==> config.mk <==
export PLATFORM = ihp-sg13g2
export DESIGN_NAME = alu_rr_arbiter_flat
export DESIGN_NICKNAME = d
export VERILOG_FILES = /design/src/rtl/alu_rr_arbiter_if.sv /design/src/rtl/alu_rr_arbiter.sv /design/src/flat_wrapper.sv
export SDC_FILE = /design/constraint.sdc
export NUM_CORES = 1
export LEC_CHECK = 0
export BUFFER_PORTS_ARGS = -buffer_cell sg13g2_buf_2
export CAP_MARGIN = 20
export CORE_AREA = 20 20 83 86
export DETAILED_ROUTE_END_ITERATION = 6
export DIE_AREA = 0 0 103 106
export GPL_ROUTABILITY_DRIVEN = 0
export GPL_TIMING_DRIVEN = 0
export HOLD_SLACK_MARGIN = 0.12
export PLACE_DENSITY_LB_ADDON = 0.25
export SYNTH_ARGS = -nofsm -noshare
export SYNTH_HDL_FRONTEND = slang
export SYNTH_SLANG_ARGS = --single-unit
export TNS_END_PERCENT = 100
==> constraint.sdc <==
create_clock -name clk -period 1.23 [get_ports clk]
set_input_delay 0.123 -clock clk [delete_from_list [all_inputs] [get_ports clk]]
set_output_delay 0.123 -clock clk [all_outputs]
set_load 0.03 [all_outputs]
==> src/rtl/alu_rr_arbiter_if.sv <==
// Bundle between the requester blocks / ALU and the round-robin arbiter.
// The lock bus exists only when ARB_LOCK_EN is defined.
interface alu_arb_if;
  logic [3:0] req;
`ifdef ARB_LOCK_EN
  logic [3:0] lock;
`endif
  logic       alu_done;
  logic [1:0] sel;
  logic [3:0] gnt;
  logic       alu_start;
  logic       busy;
  logic       timeout_err;

`ifdef ARB_LOCK_EN
  modport master (output req, output lock, output alu_done,
                  input sel, input gnt, input alu_start, input busy, input timeout_err);
  modport slave  (input req, input lock, input alu_done,
                  output sel, output gnt, output alu_start, output busy, output timeout_err);
`else
  modport master (output req, output alu_done,
                  input sel, input gnt, input alu_start, input busy, input timeout_err);
  modport slave  (input req, input alu_done,
                  output sel, output gnt, output alu_start, output busy, output timeout_err);
`endif
endinterface

==> src/rtl/alu_rr_arbiter.sv <==
// Round-robin arbiter sharing one ALU between 4 requesters.
// IDLE picks a winner starting at ptr, START pulses alu_start, WAIT holds
// the grant until alu_done or a timeout (TIMEOUT=0 disables the timeout).
// Optional feature macro: ARB_LOCK_EN (a locked winner is re-granted on
// alu_done without advancing ptr).
module alu_rr_arbiter #(
  parameter int TIMEOUT = 15,
  parameter int TO_W    = 4
) (
  input logic      clk,
  input logic      rst_n,
  alu_arb_if.slave bus
);

  localparam logic [1:0] ST_IDLE  = 2'd0;
  localparam logic [1:0] ST_START = 2'd1;
  localparam logic [1:0] ST_WAIT  = 2'd2;

  localparam bit            TO_EN   = (TIMEOUT != 0);
  localparam logic [TO_W-1:0] TO_LAST = TO_W'((TIMEOUT == 0) ? 0 : TIMEOUT - 1);

  logic [1:0]      state_r, state_s, state_n_s;
  logic [1:0]      ptr_r, ptr_s;
  logic [1:0]      sel_r, sel_n_s;
  logic [TO_W-1:0] cnt_r, cnt_s;
  logic [3:0]      gnt_r;
  logic            alu_start_r;
  logic            busy_r;
  logic            timeout_err_r;
  logic            terr_s;
  logic            arb_s;
  logic            to_hit_s;
  logic            relock_s;
  logic [2:0]      win_s;

  // First set request bit scanning from p upward (mod 4); {valid, index}.
  function automatic logic [2:0] pick_winner(input logic [3:0] r, input logic [1:0] p);
    logic [2:0] res;
    logic [1:0] idx;
    res = 3'b000;
    for (int i = 3; i >= 0; i--) begin
      idx = p + 2'(i);
      if (r[idx]) begin
        res = {1'b1, idx};
      end else begin
        res = res;
      end
    end
    return res;
  endfunction

  // 2-to-4 decode of the select.
  function automatic logic [3:0] decode_sel(input logic [1:0] s);
    return 4'b0001 << s;
  endfunction

  assign to_hit_s = TO_EN && (cnt_r == TO_LAST);

`ifdef ARB_LOCK_EN
  assign relock_s = bus.lock[sel_r] & bus.req[sel_r];
`else
  assign relock_s = 1'b0;
`endif

  // Next-state, pointer, counter and arbitration decision.
  always_comb begin
    state_s = state_r;
    ptr_s   = ptr_r;
    cnt_s   = cnt_r;
    terr_s  = 1'b0;
    arb_s   = 1'b0;
    case (state_r)
      ST_IDLE: begin
        arb_s = 1'b1;
      end
      ST_START: begin
        state_s = ST_WAIT;
        cnt_s   = {TO_W{1'b0}};
      end
      ST_WAIT: begin
        cnt_s = cnt_r + TO_W'(1);
        if (bus.alu_done) begin
          // alu_done wins over a coincident timeout: no error pulse
          cnt_s = {TO_W{1'b0}};
          if (relock_s) begin
            state_s = ST_START;
          end else begin
            ptr_s = sel_r + 2'd1;
            arb_s = 1'b1;
          end
        end else if (to_hit_s) begin
          cnt_s  = {TO_W{1'b0}};
          terr_s = 1'b1;
          ptr_s  = sel_r + 2'd1;
          arb_s  = 1'b1;
        end else begin
          state_s = ST_WAIT;
        end
      end
      default: begin
        state_s = ST_IDLE;
      end
    endcase
    // Arbitration uses the freshly advanced pointer so release and re-grant
    // happen in the same cycle.
    win_s     = pick_winner(bus.req, ptr_s);
    state_n_s = arb_s ? (win_s[2] ? ST_START : ST_IDLE) : state_s;
    sel_n_s   = (arb_s && win_s[2]) ? win_s[1:0] : sel_r;
  end

  // State and registered outputs; async reset abandons any in-flight op.
  always_ff @(posedge clk or negedge rst_n) begin
    if (!rst_n) begin
      state_r       <= ST_IDLE;
      ptr_r         <= 2'd0;
      sel_r         <= 2'd0;
      cnt_r         <= {TO_W{1'b0}};
      gnt_r         <= 4'b0000;
      alu_start_r   <= 1'b0;
      busy_r        <= 1'b0;
      timeout_err_r <= 1'b0;
    end else begin
      state_r       <= state_n_s;
      ptr_r         <= ptr_s;
      sel_r         <= sel_n_s;
      cnt_r         <= cnt_s;
      gnt_r         <= (state_n_s != ST_IDLE) ? decode_sel(sel_n_s) : 4'b0000;
      alu_start_r   <= (state_n_s == ST_START);
      busy_r        <= (state_n_s != ST_IDLE);
      timeout_err_r <= terr_s;
    end
  end

  assign bus.sel         = sel_r;
  assign bus.gnt         = gnt_r;
  assign bus.alu_start   = alu_start_r;
  assign bus.busy        = busy_r;
  assign bus.timeout_err = timeout_err_r;

endmodule

==> src/flat_wrapper.sv <==
// flat-port wrapper written by rule: the top's interface ports become plain ports
module alu_rr_arbiter_flat 
#(
  parameter int TIMEOUT = 15,
  parameter int TO_W    = 4
)
  (clk, rst_n, bus_req, bus_alu_done, bus_sel, bus_gnt, bus_alu_start, bus_busy, bus_timeout_err);
  alu_arb_if bus_i ();
  input logic clk;
  input logic rst_n;
  input wire logic [$bits(bus_i.req)-1:0] bus_req;
  input wire logic [$bits(bus_i.alu_done)-1:0] bus_alu_done;
  output wire logic [$bits(bus_i.sel)-1:0] bus_sel;
  output wire logic [$bits(bus_i.gnt)-1:0] bus_gnt;
  output wire logic [$bits(bus_i.alu_start)-1:0] bus_alu_start;
  output wire logic [$bits(bus_i.busy)-1:0] bus_busy;
  output wire logic [$bits(bus_i.timeout_err)-1:0] bus_timeout_err;
  assign bus_i.req = bus_req;
  assign bus_i.alu_done = bus_alu_done;
  assign bus_sel = bus_i.sel;
  assign bus_gnt = bus_i.gnt;
  assign bus_alu_start = bus_i.alu_start;
  assign bus_busy = bus_i.busy;
  assign bus_timeout_err = bus_i.timeout_err;
  alu_rr_arbiter #(.TIMEOUT(TIMEOUT), .TO_W(TO_W)) u_core (.clk(clk), .rst_n(rst_n), .bus(bus_i));
endmodule
# [After elaboration in Yosys (flattened, before gate mapping)]
# Cells that the tools add are included.
[totals] ff_bits=17 input_bits=7 output_inout_bits=9 elab_cells=56
[classes] n_addsub=5 order_cmp=4 eq_ne=4 n_shift=1 mux=30 n_reduce_logical=4
[ops] op="$mux W2" n=7
[ops] op="$lt A2 B3 Y1 const B" n=4
[ops] op="$mux W3" n=4
[ops] op="$mux W4" n=3
[ops] op="$mux W1" n=9
[ops] op="$bmux W1 S2" n=4
[ops] op="$pmux W4 S2" n=1
[ops] op="$pmux W2 S3" n=1
[ops] op="$add A2 B1 Y2 const B" n=2
[ops] op="$add A2 B2 Y2 const B" n=2
[ops] op="$add A4 B1 Y4 const B" n=1
[ops] op="$eq A2 B1 Y1 const B" n=2
[ops] op="$eq A4 B4 Y1 const B" n=1
[ops] op="$reduce_bool A2 Y1" n=2
[ops] op="$shl A1 B2 Y4 const A" n=1
[ops] op="$eq A2 B2 Y1 const B" n=1
[ops] op="$logic_not A2 Y1" n=1
[ops] op="$pmux W1 S2" n=1
[ops] op="$logic_and A1 B1 Y1" n=1

# [Logic depth before layout (Yosys ltp)]
# Gate-level depths: netlist of the first run.
[logic_depth] word_depth=15 depth_mapped=10

# [Worst setup path after synthesis of the first run]
# No wires, ideal clock.
[synth_path] kind="register -> register" from="register u_core.cnt_r[1]" to="register u_core.gnt_r[3] (netlist: u_core.bus.gnt[3])" setup_ns=0.131 arrival_ns=1.113 t_required_ns=1.099 slack_ns=-0.014 path_stages_with_launch=9 n_path_buf=1 synth_period_minus_slack_ns=1.244 path_cell_list="dfrbpq_1 -> nor2b_2 -> a21o_2 -> a221oi_1 -> buf_2 -> and3_1 -> nor4_1 -> a21oi_2 -> nor3_1"
[synth_between] elab_chain_cells=15 word_cells_on_any_way=32 classes_between="add/sub (3); eq/ne (1); shift (1); mux (25); reduce/logical (2)"
[synth_lines] element="from (decl)" line_no="alu_rr_arbiter.sv:25" rtl="logic [TO_W-1:0] cnt_r, cnt_s;"
[synth_lines] element="from (signal assigned)" line_no="alu_rr_arbiter.sv:117" rtl="cnt_r <= {TO_W{1'b0}};"
[synth_lines] element="from (signal assigned)" line_no="alu_rr_arbiter.sv:126" rtl="cnt_r <= cnt_s;"
[synth_lines] element="$eq A4 B4 Y1 *" line_no="alu_rr_arbiter.sv:57" rtl="assign to_hit_s = TO_EN && (cnt_r == TO_LAST);"
[synth_lines] element="$mux W2 *" line_no="alu_rr_arbiter.sv:91" rtl="end else if (to_hit_s) begin"
[synth_lines] element="$mux W2 *" line_no="alu_rr_arbiter.sv:82" rtl="if (bus.alu_done) begin"
[synth_lines] element="$mux W2 *" line_no="alu_rr_arbiter.sv:72" rtl="case (state_r)"
[synth_lines] element="net u_core.ptr_s[1]" line_no="alu_rr_arbiter.sv:23" rtl="logic [1:0] ptr_r, ptr_s;"
[synth_lines] element="$add A2 B2 Y2" line_no="alu_rr_arbiter.sv:42" rtl="idx = p + 2'(i);"
[synth_lines] element="$bmux W1 S2" line_no="alu_rr_arbiter.sv:43" rtl="if (r[idx]) begin"
[synth_lines] element="$mux W1 (not written as such)" line_no="alu_rr_arbiter.sv:43"
[synth_lines] element="$mux W3 (3 in a row)" line_no="alu_rr_arbiter.sv:43"
[synth_lines] element="$mux W3 *" line_no="alu_rr_arbiter.sv:43"
[synth_lines] element="$mux W1 or $logic_and A1 B1 Y1 (tied branches)" line_no="alu_rr_arbiter.sv:107, alu_rr_arbiter.sv:108"
[synth_lines] element="$mux W2 (on tied branches)" line_no="alu_rr_arbiter.sv:107, alu_rr_arbiter.sv:108"
[synth_lines] element="$reduce_bool A2 Y1 or $shl A1 B2 Y4 (tied branches)" line_no="alu_rr_arbiter.sv:127, alu_rr_arbiter.sv:54"
[synth_lines] element="$mux W4 *" line_no="alu_rr_arbiter.sv:127" rtl="gnt_r <= (state_n_s != ST_IDLE) ? decode_sel(sel_n_s) : 4'b0000;"
[synth_lines] element="to (signal assigned)" line_no="alu_rr_arbiter.sv:127"
[synth_lines] element="to (decl)" line_no="alu_rr_arbiter.sv:26" rtl="logic [3:0] gnt_r;"
# Mark *: on every way through the listed nets, which the timed path passes. The rest lies on a longest branch. The select of a mux whose other input is x is not followed.
# A chain may end at the register's enable or synchronous reset.

# [Worst setup path after layout of the first run]
[layout_path] from="register u_core.cnt_r[2]" to="register u_core.gnt_r[1] (netlist: u_core.bus.gnt[1])"
# The elaborated chain is that of the path after synthesis.

==> results of run 1 <==
==> worst reg2reg max path, stage delays in order, from the launching register on <==
cell and delay [ps]:
dfrbpq_2 190, and2_2 100, a21o_2 160, a221oi_1 160, buf_2 130, buf_1 80, o21ai_1 70, a21o_1 130
a21o_1 140, a21oi_1 60
==> cell usage in the layout (no fill, tap or decap), types with 2 or more instances in the layout <==
master and count:
dfrbpq_2 5, a221oi_1 3, buf_2 22, and3_1 2, nor2_1 10, and2_1 3
a21oi_2 4, dfrbpq_1 11, nor3_1 4, nor4_1 3, nand2b_1 3, buf_1 23
nor2b_2 3, a21oi_1 7, nor3_2 2, o21ai_1 9, a21o_1 2, nand2_1 6
inv_1 8
==> per-layer routing <==
metal | vias to the layer above | wire (um) | GRT usage [%]
Metal4 | 0 | 116 | 0
Metal1 | 445 | - | -
Metal5 | - | 0 | 0
Metal2 | 414 | 1760 | 11.7
Metal3 | 23 | 1360 | 6.88
==> worst min path at each step <==
stage | from | end | slack (ps) | depth (start not counted)
after floorplan | bus_alu_done | u_core.bus.timeout_err | 180 | 1
after global placement | u_core.cnt_r[3] | u_core.cnt_r[3] | 310 | 2
after detailed placement | rst_n | u_core.state_r[0] | 310 | 1
after CTS | bus_alu_done | u_core.bus.timeout_err | 130 | 2
after global routing | bus_alu_done | u_core.bus.timeout_err | 130 | 2
final | bus_alu_done | u_core.bus.timeout_err | 140 | 2
==> through the flow <==
| step | cells | worst slack [ps] |
|---|---|---|
| floorplan | 101 | 3.62 |
| global route | 145 | -205 |
| global placement | 116 | -102 |
| CTS | 144 | -82.8 |
| detailed placement | 120 | -271 |
| finish | 145 | -123 |
==> cell families (layout without fill, tap and decap cells) <==
group                     count (synthesis)  count (layout)  share of synthesized area, %
AOI/OAI and AO/OA                        27              27                          18.0
xor gates and xnor gates                  1               1                         0.912
buffers and inverters                    13              57                          6.27
DFF                                      16              16                          49.3
muxes                                     1               1                          1.14
and+or+nand+nor                          43              43                          24.4
==> report_power, final <==
group / internal (uW) / switching, uW / total (uW)
clock: 108 / 117 / 225
sequential: 967 / 82.4 / 1050
combinational: 404 / 525 / 929
total: 1480 / 725 / 2200
==> registers in the layout (all words and copies together) (netlist names) <==
signal and flops:
u_core.bus.busy 1, u_core.bus.gnt 4, u_core.bus.sel 2, u_core.bus.timeout_err 1, u_core.cnt_r 4, u_core.ptr_r 2, u_core.state_r 2
==> area by class of cell <==
class	instances	area, um^2
flip-flops and latches	16	793
inverters	9	50.8
plain buffers	3	25.4
fillers	229	1760
multi-input cells	72	751
repair buffers	37	328
clock buffers	8	67.1
==> timing repair <==
item / CTS / global route
endpoints found under the setup margin: 6 / 6
hold buffers: 1 / 0
setup buffers: 16 / 1
pin swaps: 10 / 3
endpoints found under the hold margin: 1 / 0
gates resized for setup: 11 / 2
==> metrics.cfg, run 1 <==
[grt]
gr-total-overflow = 0
antenna_found_initial = 0
grt.total_usage_pct = 4.47
grt_pass1_vias = 896
grt_start_max_net_pins = 9
grt_pass1_wl_um = 5280

[clock_network]
cts_tree = built
clock_sinks = 16
h-tree-depth = 2
cts_buffer_depth = 2
cts_buffers = 5
clkTransAtPathRegs_ps = 50
clockRootBuffer = buf_2
clock_latency_ps = 180

[final_layout]
finalInstanceArea_um2 = 2020
antenna_cells = 0
syn2layout_area_growth_pct = 26.7
layout-drive-gt1-share_pct = 30.3
finalNetCount = 151
post-route-util_pct = 53.4

[yosys]
synth.net_count = 108
syn_area_um2 = 1590
synth_top_area_cell = dfrbpq_1
ys_seq_elements = 16
yosys-top-cells-count = dfrbpq_1 (16), nor2_1 (10), a21oi_1 (9), o21ai_1 (9), inv_1 (8)
yosysWarnings = 1
synthFlopType = dfrbpq_1
synth.most_common_cell = dfrbpq_1
netlist_top_cells_area = dfrbpq_1 (49%), a21oi_1 (5.1%), o21ai_1 (5.1%), nor2_1 (4.6%), nor3_1 (3.4%)
ys_seq_area_share_pct = 49.3
avgSynthCellArea_um2 = 15.8
synth_top_area_share_pct = 49.3
synth_cell_type_count = 28
synthCells = 101

[route]
wirelength_um = 3240
detail_route.vias_per_cell = 6.08
postRouteAntennaNets = 0
drt-wirelength-per-cell_um = 22.4
drt_iter0_drc = 57
vias = 882
first_pass_iters = 4
drc = 0

[floorplanning]
initial_core_util_pct = 42.2
die_h_um = 106
fp.dieArea_um2 = 10900
fp.dieW_um = 103
num_rows = 16
tap_cells = 0
pin_count = 16
fp.coreArea_um2 = 3770

[critical_path]
rr_startpoint = u_core.cnt_r[2]
cp.required_ps = 1290
slowest_delay_ps = 190
path_max_fanout = 6
critPathArrivalTime_ps = 1420
path_buf_inv = 2
crit_family = compound AO/OA/AOI/OAI gates
cp-end-kind = flip-flop
path_depth = 9
crit_path_frequent_cell = a21o_1
crit_path_start_kind = flip-flop
cp_slowest_cell = dfrbpq_2
critPathKind = reg2reg
r2r_slack_ps = -120
crit_start = u_core.cnt_r[2]
reg2reg_depth = 9
endpoint = u_core.bus.gnt[1]
rr_endpoint = u_core.bus.gnt[1]
path_cells = and2_2 -> a21o_2 -> a221oi_1 -> buf_2 -> buf_1 -> o21ai_1 -> a21o_1 -> a21o_1 -> a21oi_1

[timing]
max_slew_margin_pct = 90.6
rsz0062_at_grt = true
fin_skew_ps = 3.39
worst_slack_ps = -123
clock.fmax_mhz = 739
period_share_pct = 110
slew_viol_final = 0
finalHoldViolCount = 0
setup_viol = 6
tightest_slew_ps = 236
tns_ps = -573
hold_slack_ps = 141
drv_fanout = 0
period_needed_ps = 1350

[status]
violations = negative setup slack
status = finished with violations

[place]
placed_area_um2 = 1770
dp_hpwl_um = 2270
port_buffers = 15

[min_path]
hold_path_class = in2reg

[power]
leakagePower_uw = 0.117
p_per_area_nw_per_um2 = 1090
vdd_drop_max_mv = 6.93
totalPowerFinal_uw = 2200

[run]
maxCapViolCount = 0

(Power assumes the default switching activity.)
==> run 2: changes to the inputs <==
Settings changed: BUFFER_PORTS_ARGS -buffer_cell sg13g2_buf_2 to -buffer_cell sg13g2_buf_4, CORE_AREA 20 20 83 86 to 18 18 81 84, DIE_AREA 0 0 103 106 to 0 0 99 102.
==> metrics.cfg, run 2 (synthesis gave the netlist of run 1 again) <==
[status]
status = finished with violations
violations = negative setup slack

[route]
first_pass_iters = 4
vias = 877
wl_metal4_um = 170
postRouteAntennaNets = 0
drt-wirelength-per-cell_um = 22.7
drc = 0
wl_metal2_um = 1820
wirelength_um = 3360
detail_route.vias_per_cell = 5.93
routed-wl-metal3_um = 1380
drt_iter0_drc = 75

[clock_network]
clockRootBuffer = buf_2
cts_tree = built
cts_buffer_depth = 2
clock_sinks = 16
clkTransAtPathRegs_ps = 70
clock_latency_ps = 190
h-tree-depth = 2
cts_buffers = 5

[timing]
tightest_slew_ps = 243
period_needed_ps = 1330
slew_viol_final = 0
setup_viol = 6
worst_slack_ps = -102
drv_fanout = 0
tns_ps = -501
finalHoldViolCount = 0
clock.fmax_mhz = 751
period_share_pct = 108
rsz0062_at_grt = true
hold_slack_ps = 221
max_slew_margin_pct = 90.3
fin_skew_ps = 12.1

[floorplanning]
fp.dieArea_um2 = 10100
initial_core_util_pct = 39.7
pin_count = 16
fp.coreArea_um2 = 4010
num_rows = 17
die_h_um = 102
tap_cells = 0
fp.dieW_um = 99

[grt]
antenna_found_initial = 0
grt_use_metal4_pct = 0
gr-total-overflow = 0
metal2_usage_pct = 13.1
grt_pass1_vias = 936
globalRoute.busiestLayer = Metal2
grt_start_max_net_pins = 9
grt.total_usage_pct = 5.04
metal3_usage_pct = 7.62
grt_pass1_wl_um = 5570

[place]
place_ws_ps = -257
dp_hpwl_um = 2190
place_inst = 120
port_buffers = 15

[run]
maxCapViolCount = 0

[power]
vdd_drop_max_mv = 6.38
totalPowerFinal_uw = 2230
p_per_area_nw_per_um2 = 1050
leakagePower_uw = 0.129

[min_path]
hold_path_class = in2reg
holdPathEnd = u_core.cnt_r[3]
hp-start = bus_alu_done
hold_depth = 4

[final_layout]
multi_input_area_um2 = 753
regArea_um2 = 793
antenna_cells = 0
fillers = 238
syn2layout_area_growth_pct = 32.7
final_common_cell = buf_1
final_cell_mix = buf_1 (24), buf_4 (15), dfrbpq_1 (11)
layout-drive-gt1-share_pct = 30.4
fin_cells = 148
finalNetCount = 154

[critical_path]
critPathKind = reg2reg
r2r_slack_ps = -100
rr_startpoint = u_core.cnt_r[2]
reg2reg_depth = 8
cp.required_ps = 1290
crit_path_start_kind = flip-flop
critPathArrivalTime_ps = 1390
path_max_fanout = 6
rr_endpoint = u_core.bus.gnt[2]
cp-end-kind = flip-flop

==> run 2: final cells by class <==
class                      count  share of cell area, %
timing repair buffer          40                   20.0
sequential                    16                   37.5
clock buffer                   8                   3.18
multi-input combinational     72                   35.7
inverter                       9                   2.41
buffer                         3                   1.20
==> run 2: power by group <==
group | internal (uW) | switching [uW]
registers | 966 | 84.8
clock network | 108 | 125
logic | 426 | 517
total | 1500 | 727
==> run 2: worst max-delay path, stage by stage, from the launching register on <==
cell and delay [ps]:
dfrbpq_2 200, and2_2 100, a21o_2 150, a221oi_1 140
buf_2 130, a221oi_1 90, o21ai_1 170, a21oi_2 120
nor3_2 90
==> run 2: routing by layer <==
| layer | vias to the layer above | share of wire (%) |
|---|---|---|
| Metal2 | 385 | 54 |
| Metal3 | 39 | 41 |
| Metal1 | 453 | - |
| Metal5 | - | 0 |
| Metal4 | 0 | 5.1 |
==> run 2: repair_timing <==
item / 4_1_cts / 5_1_grt
pin swaps: 11 / 6
hold buffers: 2 / 0
gates resized for setup: 11 / 3
endpoints found under the setup margin: 6 / 6
endpoints found under the hold margin: 2 / 0
setup buffers: 17 / 3
==> run 2: how the worst max path moves through the flow <==
stage	from	end	slack (ps)	cells after the start
2_1_floorplan	u_core.cnt_r[1]	u_core.bus.gnt[2]	4	8
3_3_place_gp	u_core.cnt_r[2]	u_core.bus.gnt[2]	-100	8
3_5_place_dp	u_core.state_r[1]	u_core.bus.gnt[1]	-260	10
4_1_cts	u_core.cnt_r[2]	u_core.bus.gnt[3]	-60	8
5_1_grt	u_core.cnt_r[2]	u_core.bus.gnt[1]	-190	8
6_report	u_core.cnt_r[2]	u_core.bus.gnt[2]	-100	8
==> run 2: metrics by stage <==
step | area (um^2) | util (%)
3_3_place_gp | 1820 | 45.4
5_1_grt | 2110 | 52.7
6_report | 2110 | 52.7
4_1_cts | 2100 | 52.4
3_5_place_dp | 1850 | 46.2
2_1_floorplan | 1600 | -
==> run 3: changes to the inputs <==
==> constraint.sdc (replaced) <==
create_clock -name clk -period 1.72 [get_ports clk]
set_input_delay 0.344 -clock clk [delete_from_list [all_inputs] [get_ports clk]]
set_output_delay 0.344 -clock clk [all_outputs]
set_load 0.03 [all_outputs]
==> metrics.cfg, run 3 (synthesis gave the netlist of run 1 again) <==
[route]
wl_metal4_um = 49
routed.top_layer = Metal5
wl_metal2_um = 1500
drt-wirelength-per-cell_um = 22.3
vias = 800
wirelength_um = 2790
postRouteAntennaNets = 0
drc = 0
routed-wl-metal3_um = 1240
detail_route.vias_per_cell = 6.40
drt_iter0_drc = 70
first_pass_iters = 4

[final_layout]
layout-drive-gt1-share_pct = 24.8
multi_input_area_um2 = 708
final_cell_mix = dfrbpq_1 (16), buf_4 (15), nor2_1 (10)
fin_cells = 125
antenna_cells = 0
syn2layout_area_growth_pct = 18.4
final_common_cell = dfrbpq_1
finalNetCount = 134
regArea_um2 = 784
finalInstanceArea_um2 = 1880
fillers = 235

[place]
place_inst = 120
place_ws_ps = 232
placed_area_um2 = 1840
dp_hpwl_um = 2190
port_buffers = 15

[critical_path]
rr_startpoint = u_core.state_r[1]
crit_path_frequent_cell = a221oi_1
critPathArrivalTime_ps = 1570
crit_path_start_kind = flip-flop
path_max_fanout = 8
reg2reg_depth = 10
cp-end-kind = flip-flop
critPathKind = reg2reg
path_cells = buf_8 -> buf_1 -> nor2b_2 -> and2_1 -> a221oi_1 -> buf_2 -> a221oi_1 -> o21ai_1 -> a21o_1 -> a21oi_1
rr_endpoint = u_core.bus.gnt[1]
cp_slowest_cell = dfrbpq_1
r2r_slack_ps = 210
cp.required_ps = 1780
slowest_delay_ps = 190

[grt]
grt_pass1_wl_um = 4850
grt.total_usage_pct = 4.41
antenna_found_initial = 0
grt_pass1_vias = 811
grt_start_max_net_pins = 9
gr-total-overflow = 0

[clock_network]
clock_latency_ps = 180
cts_buffers = 5
h-tree-depth = 2
cts_buffer_depth = 2
cts_resized = 0
clkTransAtPathRegs_ps = 50
cts_setup_buffers = 0
cts_tree = built
clock_sinks = 16
cts-hold-fix-buffers = 0
clockRootBuffer = buf_2

[floorplanning]
num_rows = 17
initial_core_util_pct = 39.7
fp.coreArea_um2 = 4010
fp.dieW_um = 99
fp.dieArea_um2 = 10100
die_h_um = 102
pin_count = 16
tap_cells = 0

[timing]
clock.fmax_mhz = 663
worst_slack_ps = 212
slew_viol_final = 0
period_needed_ps = 1510
period_share_pct = 87.7
drv_fanout = 0
tightest_slew_ps = 238
rsz0062_at_grt = false
tns_ps = 0
fin_skew_ps = 4.01
setup_viol = 0
finalHoldViolCount = 0
max_slew_margin_pct = 90.5

[power]
p_per_area_nw_per_um2 = 778
totalPowerFinal_uw = 1460
leakagePower_uw = 0.145
vdd_drop_max_mv = 8.94

[min_path]
hold_path_class = in2reg
holdPathEnd = u_core.bus.timeout_err
hp-start = bus_alu_done
hold_depth = 2

[status]
status = finished clean

[run]
maxCapViolCount = 0

run 3: final cells by class:
type                       count  share of cell area, %
sequential                    16                   41.6
timing repair buffer          19                   13.1
multi-input combinational     72                   37.6
buffer                         4                   2.60
clock buffer                   5                   2.41
inverter                       9                   2.70
run 3: layer usage:
layer / GRT usage, % / vias to the layer above
Metal5: 0 / -
Metal3: 7.02 / 18
Metal2: 11.0 / 367
Metal1: - / 413
Metal4: 0 / 2
run 3: power by group:
part	switching, uW	internal, uW
logic	318	263
clock network	77.7	57.3
registers	62.5	686
run 3: worst max-delay path, delay by kind of cell, from the launching register on:
kind,cells,cell delay [ps]
AO/OA/AOI/OAI,5,540
buffers and inverters,3,350
AND/OR/NAND/NOR,2,290
flip-flops,1,190
run 3: worst max-delay path by stage:
| stage | slack [ps] | depth (start not counted) | end | startpoint |
|---|---|---|---|---|
| floorplan | 450 | 7 | u_core.bus.gnt[2] | bus_alu_done |
| CTS | 210 | 10 | u_core.bus.gnt[0] | u_core.state_r[1] |
| global route | 30 | 10 | u_core.bus.gnt[3] | u_core.state_r[1] |
| finish | 210 | 10 | u_core.bus.gnt[1] | u_core.state_r[1] |
| global placement | 250 | 9 | u_core.bus.gnt[2] | bus_alu_done |
| detailed placement | 230 | 10 | u_core.bus.gnt[0] | u_core.state_r[1] |
run 3: per-stage QoR:
step | util [%] | hold slack [ps]
6_report | 47.0 | 329
5_1_grt | 47.0 | 316
4_1_cts | 47.0 | 324
3_5_place_dp | 45.8 | 328
3_3_place_gp | 45.1 | 310
2_1_floorplan | - | 292
